--- src/rtl/parking_ctrl.sv ---
// ============================================================================
//  Module      : parking_ctrl
//  Description : Two-class (university / general) parking lot occupancy
//                controller with optional time-of-day capacity split,
//                enabled by defining PARKING_TIMED_CAP_EN.
//  Revision    : 1.0 - initial release
// ============================================================================
`default_nettype none

module parking_ctrl #(
    parameter int CYCLES_PER_HOUR = 4
) (
    input  logic        clk,
    input  logic        rst,
    input  logic        ci,
    input  logic        uci,
    input  logic        ce,
    input  logic        uce,
    output logic [10:0] upc,
    output logic [10:0] pc,
    output logic [10:0] uvs,
    output logic [10:0] vs,
    output logic        uivs,
    output logic        ivs
);

    localparam logic [10:0] c_TOTAL    = 11'd700;
    localparam logic [10:0] c_UCAP_DAY = 11'd500;

    logic [10:0] r_upc;
    logic [10:0] r_pc;
    logic        r_uivs;
    logic        r_ivs;

    logic [10:0] w_ucap;
    logic [10:0] w_gcap;
    logic [10:0] w_uvs;
    logic [10:0] w_vs;
    logic        w_uin;
    logic        w_uout;
    logic        w_gin;
    logic        w_gout;

`ifdef PARKING_TIMED_CAP_EN
    localparam int              c_PW   = (CYCLES_PER_HOUR > 1) ? $clog2(CYCLES_PER_HOUR) : 1;
    localparam logic [c_PW-1:0] c_PMAX = c_PW'(CYCLES_PER_HOUR - 1);

    logic [c_PW-1:0] r_presc;
    logic [4:0]      r_hour;

    always_ff @(posedge clk or posedge rst) begin
        if (rst) begin
            r_presc <= '0;
            r_hour  <= 5'd8;
        end else if (r_presc == c_PMAX) begin
            r_presc <= '0;
            r_hour  <= (r_hour == 5'd23) ? 5'd0 : r_hour + 5'd1;
        end else begin
            r_presc <= r_presc + 1'b1;
        end
    end

    // University share shrinks through the afternoon, general share grows
    always_comb begin
        w_ucap = c_UCAP_DAY;
        if (r_hour >= 5'd15)
            w_ucap = 11'd200;
        else if (r_hour == 5'd14)
            w_ucap = 11'd300;
        else if (r_hour == 5'd13)
            w_ucap = 11'd400;
    end
`else
    assign w_ucap = c_UCAP_DAY;
`endif

    assign w_gcap = c_TOTAL - w_ucap;

    // Saturate at zero: a capacity drop may leave more cars than spaces
    assign w_uvs = (r_upc >= w_ucap) ? 11'd0 : w_ucap - r_upc;
    assign w_vs  = (r_pc  >= w_gcap) ? 11'd0 : w_gcap - r_pc;

    assign w_uin  = uci & (w_uvs != 11'd0);
    assign w_uout = uce & (r_upc != 11'd0);
    assign w_gin  = ci  & (w_vs  != 11'd0);
    assign w_gout = ce  & (r_pc  != 11'd0);

    always_ff @(posedge clk or posedge rst) begin
        if (rst) begin
            r_upc  <= 11'd0;
            r_pc   <= 11'd0;
            r_uivs <= 1'b0;
            r_ivs  <= 1'b0;
        end else begin
            r_upc  <= r_upc + {10'd0, w_uin} - {10'd0, w_uout};
            r_pc   <= r_pc  + {10'd0, w_gin} - {10'd0, w_gout};
            r_uivs <= (uci & ~w_uin) | (uce & ~w_uout);
            r_ivs  <= (ci  & ~w_gin) | (ce  & ~w_gout);
        end
    end

    assign upc  = r_upc;
    assign pc   = r_pc;
    assign uvs  = w_uvs;
    assign vs   = w_vs;
    assign uivs = r_uivs;
    assign ivs  = r_ivs;

endmodule

`default_nettype wire

--- config.mk ---
export PLATFORM = ihp-sg13g2
export DESIGN_NAME = parking_ctrl
export DESIGN_NICKNAME = d
export VERILOG_FILES = /design/src/rtl/parking_ctrl.sv
export SDC_FILE = /design/constraint.sdc
export NUM_CORES = 1
export LEC_CHECK = 0
export BUFFER_PORTS_ARGS = -buffer_cell sg13g2_buf_2
export CAP_MARGIN = 20
export CORE_AREA = 25 25 100 103
export CTS_BUF_LIST = sg13g2_buf_8
export CTS_CLUSTER_DIAMETER = 60
export DETAILED_ROUTE_END_ITERATION = 8
export DIE_AREA = 0 0 125 128
export GPL_TIMING_DRIVEN = 0
export PLACE_DENSITY = 0.93
export SLEW_MARGIN = 20
export SYNTH_ARGS = -nofsm -noshare
export SYNTH_HDL_FRONTEND = slang
export SYNTH_SLANG_ARGS = --single-unit
--- constraint.sdc ---
create_clock -name clk -period 2.7 [get_ports clk]
set_input_delay 0.27 -clock clk [delete_from_list [all_inputs] [get_ports clk]]
set_output_delay 0.27 -clock clk [all_outputs]
set_load 0.01 [all_outputs]
==> results.py, run 1 <==
metrics = {
    "clocking": {
        "clock-sinks": 24,
        "insertion_delay_ns": 0.14,
        "postCtsSetupRepairBufs": 0,
        "cts_tree": "done",
        "cts_buffer_depth": 2,
        "ctsRootBufferMaster": "buf_8",
        "numCtsBuffers": 5,
        "htree_levels": 2,
        "cts_resized": 0,
        "clkTransAtPathRegs_ns": 0.03,
        "cts.hold.buffers_added": 0,
    },
    "pwr": {
        "finalPower_uw": 1970,
        "comb_power_share_pct": 49.8,
        "power_density_nw_per_um2": 509,
        "pwr-share-clk_pct": 11.1,
        "leakage_uw": 0.138,
        "power.switching_uw": 661,
        "seqPwrFrac_pct": 39.1,
        "switching_share_pct": 33.6,
        "ir_drop_uv": 3920,
        "power.internal_uw": 1310,
    },
    "yosys": {
        "synth_top_area_share_pct": 36.7,
        "yosysSeqAreaShare_pct": 36.7,
        "synth_flop_cell": "dfrbpq_1",
        "ys_warn_count": 1,
        "synth_top_area_cell": "dfrbpq_1",
        "syn_area_sq_um": 3200,
        "synthDistinctLibCells": 37,
        "ys_ff_latch": 24,
        "netlist_instances": 205,
        "synth_area_leaders": "dfrbpq_1, xnor2_1, nor2_1",
        "syn_area_per_cell_sq_um": 15.6,
    },
    "placement": {
        "post-dp-hpwl_mm": 5.15,
        "post-place-cells": 269,
        "gp_congestion": 0.509,
        "io_buffers": 45,
    },
    "flow_run": {
        "drv_cap": 0,
    },
    "global_routing": {
        "antenna_found_initial": 0,
        "grt_max_degree": 9,
        "grt_pass1_wl_mm": 9.95,
        "grt-ovfl-total": 0,
        "grt_pass1_vias": 1580,
        "grt_usage_pct": 5.56,
    },
    "critical_path": {
        "rr_startpoint": "upc[4]$_DFF_PP0_",
        "crit_arrival_ns": 1.47,
        "cp_data_required_time_ns": 2.43,
        "rrSetupSlack_ns": 1.01,
        "crit_type": "reg -> out",
        "cpMaxStageDelayCell": "dfrbpq_1",
        "path_common_cell": "buf_1",
        "crit_fanout": 8,
        "crit_chain": "buf_16 > buf_1 > nand4_1 > o21ai_1 > buf_4 > buf_1 > nor2_1 > buf_2",
        "worst_setup_path_start_kind": "flop",
        "r2r_cells": 9,
        "end_kind": "output pin",
        "reg2reg_to": "upc[3]$_DFF_PP0_",
        "slowest_delay_ns": 0.23,
    },
    "drt": {
        "vias": 1565,
        "post_drt_wl_per_cell_um": 23.1,
        "routed_wl_mm": 6.33,
        "drt_iter0_drc": 77,
        "antenna_left": 0,
        "dr.pass1.iters": 4,
        "vias_per_cell": 5.71,
        "drc": 0,
    },
    "floorplan": {
        "rows": 20,
        "core_area_sq_um": 5620,
        "pin_count": 52,
        "n_tap_cell": 0,
        "fp.dieH_um": 128,
        "initial_core_util_pct": 56.9,
        "die_x_um": 125,
        "die_area_sq_um": 16000,
    },
    "timing": {
        "fmax_mhz": 576,
        "finClkSkew_ns": 0.000813,
        "period_needed_ns": 1.74,
        "worst_pin_slew_ns": 0.304,
        "slew-limit-headroom_pct": 87.9,
        "tns_ns": 0,
        "maxSlewViolCount": 0,
        "finalCritPeriodShare_pct": 64.3,
        "fin_hold_ws_ns": 0.316,
        "rsz0062_at_grt": "false",
        "hold_violations": 0,
        "setup_viol": 0,
        "drv_fanout": 0,
    },
    "cells_and_area": {
        "layout-drive-gt1-share_pct": 25.5,
        "multiInputGateArea_sq_um": 1690,
        "antenna-diode-count": 0,
        "finish.utilization_pct": 68.7,
        "fin_nets": 282,
        "ff_latch_area_sq_um": 1180,
        "fin_cells": 274,
        "nFillCells": 272,
        "area_growth_pct": 20.7,
    },
    "worst_hold_path": {
        "hold_class": "reg -> reg",
        "whs_path_depth": 1,
        "whs_endpoint": "upc[10]$_DFF_PP0_",
        "hold_start": "upc[10]$_DFF_PP0_",
    },
    "outcome": {
        "outcome": "finished, final reports clean",
    },
}
[power by group through the flow]
stage	clock network, uW	logic [uW]	registers [uW]
after global routing	240	1080	784
after detailed placement	0	994	773
final	219	979	769
after floorplan	0	603	783
after global placement	0	948	776
after CTS	224	999	770
[through the flow]
step	instance area (sq um)	setup WS, ns
2_1_floorplan	3230	1.51
3_3_place_gp	3640	1.41
3_5_place_dp	3750	1.07
4_1_cts	3870	0.969
5_1_grt	3870	0.864
6_report	3870	0.965
[critical path: cells and delay by family, from the launching register on]
kind / cells / cell delay [ns]
flops: 1 / 0.23
compound gates: 1 / 0.17
simple gates: 2 / 0.27
buf+inv: 5 / 0.66
[how the worst max path moves through the flow]
| stage | slack, ns | startpoint | endpoint |
|---|---|---|---|
| floorplan | 1.51 | upc[4]$_DFF_PP0_ | upc[3]$_DFF_PP0_ |
| global placement | 1.41 | upc[0]$_DFF_PP0_ | uvs[1] |
| detailed placement | 1.07 | upc[4]$_DFF_PP0_ | upc[3]$_DFF_PP0_ |
| CTS | 0.97 | upc[4]$_DFF_PP0_ | uvs[7] |
| global route | 0.86 | upc[4]$_DFF_PP0_ | uvs[7] |
| finish | 0.96 | upc[4]$_DFF_PP0_ | uvs[6] |
[placed cells by master (no fill, tap or decap), drive strengths merged, types with 7 or more instances in the layout]
master  netlist  final
dfrbpq       24     24
buf          16     81
and2          9      9
inv           7      7
nor2b         7      7
nor3         11     11
nand3         8      8
o21ai        12     12
nand2        12     12
a21oi        12     12
xnor2        22     22
nor2         23     23
[state kept, by name (all words and copies together), names as in the netlist]
register,count
pc,11
ivs,1
upc,11
uivs,1
[area by class of cell]
| cell class | count | area share [%] |
|---|---|---|
| Multi-Input combinational cell | 157 | 43.8 |
| Sequential cell | 24 | 30.4 |
| Timing Repair Buffer | 60 | 13.4 |
| Buffer | 16 | 7.27 |
| Clock buffer | 5 | 3.05 |
| Inverter | 7 | 1.13 |
| Tie cell | 5 | 0.939 |
[cell usage after synthesis, types with 2 or more instances]
master / count
a221oi_1: 4
nand3_1: 8
or4_1: 2
nor4_2: 2
or2_1: 2
buf_1: 6
inv_1: 6
or3_1: 2
nand2b_1: 3
o21ai_1: 12
a21o_1: 2
nand4_1: 3
nor2b_1: 7
a21oi_1: 9
nor3_1: 10
xnor2_1: 22
buf_16: 2
nor2_1: 22
a22oi_1: 3
and3_1: 2
and2_2: 2
and4_1: 2
nor4_1: 3
xor2_1: 5
and2_1: 7
nand2_1: 12
buf_8: 4
dfrbpq_1: 24
buf_4: 3
mux2_1: 5
a21oi_2: 3
[per-layer routing]
layer	up-vias	track usage [%]	wire, um
Metal3	25	7.67	2540
Metal1	847	-	-
Metal5	-	0	16
Metal2	689	15.7	3660
Metal4	4	0	108
[logic make-up after synthesis]
family	share of synthesized area [%]
simple gates	26.9
compound gates	10.9
xor+xnor	12.2
flops	36.7
buf+inv	10.1
mux	2.83
other cells	0.227
Power figures use the tool's default switching activity.
==> run 2, diff against run 1 <==
Settings changed: ABC_AREA set to 1, CORE_AREA 25 25 100 103 to 25 25 104 107, DIE_AREA 0 0 125 128 to 0 0 129 132, PLACE_DENSITY 0.93 to 0.89.
Clock period 2.7 ns to 1.6 ns, I/O delays scaled along.
==> run 2 against run 1 <==
Effect of this change:
- the run now ends with negative setup slack unresolved
- clock skew about the same
- setup slack worse by 1.0 ns
- synthesized cell count rose by 39%
- clock-buffer cell count unchanged
- synthesized area up 6.0%
- wire length up 32%
- design area increased by 23%
- sequential share of layout area down 4.9 points
- critical path depth is 8 higher
- critical path type is now reg -> reg
- largest power group unchanged
==> results.py, run 2 <==
metrics = {
    "cells_and_area": {
        "mostFrequentLayoutCells": "buf_1, buf_2, nand2_1",
        "antenna-diode-count": 0,
        "fin_nets": 424,
        "layout_commonest_cell": "buf_1",
        "area_growth_pct": 39.7,
        "fin_cells": 416,
        "layout-drive-gt1-share_pct": 32.7,
        "nFillCells": 286,
    },
    "floorplan": {
        "initial_core_util_pct": 54.7,
        "fp.dieH_um": 132,
        "die_area_sq_um": 17000,
        "n_tap_cell": 0,
        "rows": 21,
        "die_x_um": 129,
        "core_area_sq_um": 6210,
        "pin_count": 52,
    },
    "critical_path": {
        "rrSetupSlack_ns": -0.08,
        "rr_startpoint": "pc[5]$_DFF_PP0_",
        "critPathBufInv": 1,
        "crit_fanout": 5,
        "r2r_cells": 16,
        "crit_family": "simple AND/OR/NAND/NOR gates",
        "reg2reg_to": "pc[9]$_DFF_PP0_",
        "cpMaxStageDelayCell": "dfrbpq_2",
        "crit_type": "reg -> reg",
        "path_common_cell": "nand2_2",
        "crit_chain": "nor2_2 > nand3_1 > nor2_2 > nand2_2 > nand2_2 > nand2b_1 > a21oi_2 > buf_1 > nand3_1 > nand2_2 > nand3_1 > nand2b_2 > nand3_1 > nand2_2 > nand2_2 > nand2_1",
        "slowest_delay_ns": 0.20,
        "crit_arrival_ns": 1.70,
        "worst_setup_path_start_kind": "flop",
        "cp_data_required_time_ns": 1.63,
        "end_kind": "flop",
    },
    "clocking": {
        "htree_levels": 2,
        "numCtsBuffers": 5,
        "cts_tree": "done",
        "cts_buffer_depth": 2,
        "cts.hold.buffers_added": 0,
        "clkTransAtPathRegs_ns": 0.03,
        "ctsRootBufferMaster": "buf_8",
        "clock-sinks": 24,
        "insertion_delay_ns": 0.14,
    },
    "drt": {
        "vias_per_cell": 5.37,
        "dr.pass1.iters": 4,
        "post_drt_wl_per_cell_um": 20.0,
        "drc": 0,
        "vias": 2233,
        "routed_wl_mm": 8.33,
        "drt_iter0_drc": 160,
        "antenna_left": 0,
    },
    "yosys": {
        "synth.most_common_cell": "nand2_1",
        "synth_top_area_cell": "dfrbpq_1",
        "synth_flop_cell": "dfrbpq_1",
        "netlist_instances": 284,
        "ys_warn_count": 1,
        "syn_area_per_cell_sq_um": 12.0,
        "syn_area_sq_um": 3390,
        "synth_top_area_share_pct": 34.6,
        "yosysSeqAreaShare_pct": 34.6,
        "synth_area_leaders": "dfrbpq_1, nand2_1, inv_1",
        "ys_ff_latch": 24,
        "synthDistinctLibCells": 21,
        "synth_commonest_cells": "nand2_1, inv_1, nor2_1",
    },
    "pwr": {
        "finalPower_uw": 4780,
        "leakage_uw": 0.127,
        "power_density_nw_per_um2": 1010,
        "ir_drop_uv": 6540,
    },
    "timing": {
        "worst_pin_slew_ns": 0.217,
        "layout_setup_ws_ns": -0.0782,
        "rsz0062_at_grt": "true",
        "slew-limit-headroom_pct": 91.4,
        "drv_fanout": 0,
        "setup_viol": 2,
        "maxSlewViolCount": 0,
        "finClkSkew_ns": 0.00124,
        "finalCritPeriodShare_pct": 105,
        "hold_violations": 0,
        "period_needed_ns": 1.68,
        "fmax_mhz": 596,
    },
    "placement": {
        "gp_congestion": 0.504,
        "post-dp-hpwl_mm": 5.76,
        "post-place-cells": 338,
        "io_buffers": 46,
        "dp_slack_ns": -0.0973,
    },
    "global_routing": {
        "grt_pass1_vias": 2019,
        "grt_max_degree": 9,
        "grt-ovfl-total": 0,
        "grt_usage_pct": 6.06,
        "antenna_found_initial": 0,
        "grt_pass1_wl_mm": 11.9,
    },
    "worst_hold_path": {
        "whs_path_depth": 3,
        "hold_start": "uci",
        "hold_class": "in -> reg",
        "whs_endpoint": "uivs$_DFF_PP0_",
    },
    "outcome": {
        "violations": "negative setup slack",
        "outcome": "finished, violations left",
    },
    "flow_run": {
        "drv_cap": 0,
    },
}
## run 2: cell types whose count changed after synthesis, moves of 7 or more
cell     previous run  this run
nand2_1            12        64
nand3_1             8        20
nor2_2              1         8
inv_1               6        44
xor2_1              5        12
## run 2: logic make-up after synthesis
group | after synthesis | share of synthesized area (%)
buf+inv | 49 | 8.12
flops | 24 | 34.6
compound gates | 32 | 8.82
simple gates | 150 | 36.2
xor+xnor | 28 | 12.0
other cells | 1 | 0.214
## run 2: layout make-up
cell class	instances	area, sq um	area share, %
tie	5	36.3	0.765
inverter	44	267	5.63
timing repair buffer	123	996	21.0
clock buffer	5	118	2.49
multi-input combinational	210	2080	43.9
sequential	24	1210	25.5
buffer	5	36.3	0.765
## run 2: through the flow
step | instance area, sq um | hold WS [ns] | utilization, % | TNS (ns)
2_1_floorplan | 3420 | 0.259 | - | 0
3_3_place_gp | 3840 | 0.296 | 61.8 | -0.122
3_5_place_dp | 3870 | 0.315 | 62.3 | -0.566
4_1_cts | 4190 | 0.195 | 67.5 | 0
5_1_grt | 4740 | 0.201 | 76.3 | -1.30
6_report | 4740 | 0.206 | 76.3 | -0.0971
## run 2: where the power goes
part,internal (uW),switching (uW),total (uW)
sequential,1350,264,1620
combinational,1230,1560,2800
clock,230,141,371
## run 2: worst max-delay path by stage
stage | slack [ns] | startpoint | cells after the start | to
after floorplan | 0.15 | upc[3]$_DFF_PP0_ | 14 | upc[10]$_DFF_PP0_
after global routing | -0.22 | pc[8]$_DFF_PP0_ | 15 | pc[9]$_DFF_PP0_
after CTS | 0.003 | upc[6]$_DFF_PP0_ | 15 | upc[10]$_DFF_PP0_
after detailed placement | -0.1 | upc[4]$_DFF_PP0_ | 12 | upc[10]$_DFF_PP0_
final | -0.08 | pc[5]$_DFF_PP0_ | 16 | pc[9]$_DFF_PP0_
after global placement | -0.05 | upc[4]$_DFF_PP0_ | 12 | upc[10]$_DFF_PP0_
## run 2: metal layers
metal | routed length (um) | track usage (%)
Metal4 | 552 | 0.348
Metal2 | 4250 | 14.5
Metal5 | 0 | 0
Metal3 | 3530 | 9.82
## run 2: timing repair
item,4_1_cts,5_1_grt
setup endpoints to repair,9,14
pin swaps,9,31
setup buffers,21,54
gates resized for setup,21,49
## run 2: worst register-to-register path, stage by stage (launching register included)
cell and delay [ns]:
dfrbpq_2 0.20, nor2_2 0.09, nand3_1 0.14, nor2_2 0.11, nand2_2 0.07, nand2_2 0.03, nand2b_1 0.09, a21oi_2 0.11
buf_1 0.09, nand3_1 0.10, nand2_2 0.06, nand3_1 0.13, nand2b_2 0.06, nand3_1 0.13, nand2_2 0.07, nand2_2 0.04
nand2_1 0.04
==> run 3, diff against run 2 <==
Settings changed: CORE_AREA 25 25 104 107 to 20 20 99 102, DIE_AREA 0 0 129 132 to 0 0 119 122.
==> run 3 against run 2 <==
Effect of this change:
- the flow still finishes with violations (negative setup slack)
- critical path type unchanged
- hold slack worse by 0.013 ns
- clock power increased by 4%
- clock-buffer cell count did not move
==> results.py, run 3 (synthesis gave the netlist of run 2 again) <==
metrics = {
    "critical_path": {
        "critPathBufInv": 1,
        "crit_type": "reg -> reg",
        "crit_fanout": 6,
        "slowest_delay_ns": 0.21,
        "worst_setup_path_start_kind": "flop",
        "crit_family": "simple AND/OR/NAND/NOR gates",
        "r2r_cells": 14,
        "end_kind": "flop",
        "crit_chain": "nor2_2 > nand3_1 > nor2_2 > nand2_2 > nand2_2 > nand2b_1 > a21oi_2 > nand3_1 > nand2_2 > nand3_1 > buf_2 > nor3_2 > nor2b_1 > xor2_1",
        "cp.depth": 14,
        "crit_arrival_ns": 1.69,
        "cp_data_required_time_ns": 1.62,
        "cpMaxStageDelayCell": "dfrbpq_2",
    },
    "timing": {
        "period_needed_ns": 1.68,
        "worst_pin_slew_ns": 0.282,
        "hold_violations": 0,
        "fin_hold_ws_ns": 0.194,
        "drv_fanout": 0,
        "rsz0062_at_grt": "true",
        "maxSlewViolCount": 0,
        "finClkSkew_ns": 0.00484,
        "layout_setup_ws_ns": -0.0775,
        "fmax_mhz": 596,
        "setup_viol": 8,
        "slew-limit-headroom_pct": 88.8,
        "finalCritPeriodShare_pct": 105,
    },
    "drt": {
        "drt_iter0_drc": 197,
        "routed_wl_mm": 8.91,
        "vias_per_cell": 5.83,
        "post_drt_wl_per_cell_um": 22.6,
        "route.metal4.wl_um": 736,
        "drc": 0,
        "antenna_left": 0,
        "dr.pass1.iters": 4,
        "metal2Wirelength_mm": 4.95,
        "vias": 2301,
        "metal3_length_mm": 3.22,
    },
    "floorplan": {
        "core_area_sq_um": 5950,
        "die_x_um": 119,
        "rows": 20,
        "fp.dieH_um": 122,
        "pin_count": 52,
        "die_area_sq_um": 14500,
        "initial_core_util_pct": 57.0,
        "n_tap_cell": 0,
    },
    "global_routing": {
        "grt_max_degree": 9,
        "grt-ovfl-total": 0,
        "grt_pass1_wl_mm": 12.2,
        "grt_usage_pct": 7.53,
        "grt_pass1_vias": 1991,
        "antenna_found_initial": 0,
    },
    "clocking": {
        "clkTransAtPathRegs_ns": 0.03,
        "cts_tree": "done",
        "cts.hold.buffers_added": 0,
        "clock-sinks": 24,
        "htree_levels": 2,
        "insertion_delay_ns": 0.15,
        "cts_buffer_depth": 2,
        "ctsRootBufferMaster": "buf_8",
        "numCtsBuffers": 5,
    },
    "worst_hold_path": {
        "hold_class": "in -> reg",
        "whs_path_depth": 3,
    },
    "cells_and_area": {
        "mostFrequentLayoutCells": "buf_1, buf_2, nand2_1",
        "area_growth_pct": 34.6,
        "layout_commonest_cell": "buf_1",
        "layout-drive-gt1-share_pct": 33.9,
        "fin_nets": 403,
        "antenna-diode-count": 0,
    },
    "pwr": {
        "power_density_nw_per_um2": 1040,
        "ir_drop_uv": 8200,
        "leakage_uw": 0.119,
    },
    "placement": {
        "io_buffers": 46,
        "dp_slack_ns": -0.147,
        "post-dp-hpwl_mm": 5.79,
        "gp_congestion": 0.473,
    },
    "outcome": {
        "outcome": "finished, violations left",
        "violations": "negative setup slack",
    },
    "flow_run": {
        "drv_cap": 0,
    },
}
[run 3: where the power goes]
group	internal (uW)	switching [uW]	total (uW)
combinational	1150	1590	2740
sequential	1350	270	1620
clock	231	153	384
total	2730	2010	4740
[run 3: layout make-up]
type	count	area, sq um
buffer	5	36.3
sequential	24	1210
timing repair buffer	102	827
clock buffer	5	118
tie	5	36.3
multi-input combinational	210	2080
inverter	44	263
fill	260	1380
[run 3: worst register-to-register path, stage by stage (launching register included)]
cell and delay [ns]:
dfrbpq_2 0.21, nor2_2 0.09, nand3_1 0.13, nor2_2 0.12
nand2_2 0.07, nand2_2 0.03, nand2b_1 0.09, a21oi_2 0.12
nand3_1 0.12, nand2_2 0.06, nand3_1 0.13, buf_2 0.12
nor3_2 0.08, nor2b_1 0.07, xor2_1 0.10
[run 3: path summary, 6_finish.rpt]
kind	startpoint	to	slack, ns
setup reg to reg	pc[5]$_DFF_PP0_	pc[7]$_DFF_PP0_	-0.08
hold reg to reg	upc[10]$_DFF_PP0_	upc[10]$_DFF_PP0_	0.31
min in group asynchronous	rst	upc[8]$_DFF_PP0_	0.56
hold / removal	ci	ivs$_DFF_PP0_	0.19
max in group asynchronous	rst	upc[5]$_DFF_PP0_	0.85
setup / recovery	pc[5]$_DFF_PP0_	pc[7]$_DFF_PP0_	-0.08
[run 3: repair_timing]
action	4_1_cts	5_1_grt
setup buffers	16	35
setup endpoints to repair	12	12
pin swaps	17	22
resized for setup	41	27
[run 3: stage by stage]
stage,cells,TNS (ns),total power (uW),instance area [sq um],util (%)
floorplan,288,0,3080,3420,-
global placement,334,-0.198,3690,3840,64.5
detailed placement,339,-0.867,3780,3880,65.2
CTS,360,-0.00655,4370,4220,70.9
global route,395,-1.71,5060,4570,76.8
finish,395,-0.250,4740,4570,76.8
[run 3: metal layers]
metal,track usage (%),part of all wire [%],vias to the layer above
Metal4,0,8.3,0
Metal3,10.7,36,143
Metal2,21.0,56,1036
Metal5,0,0,-
Metal1,-,-,1122
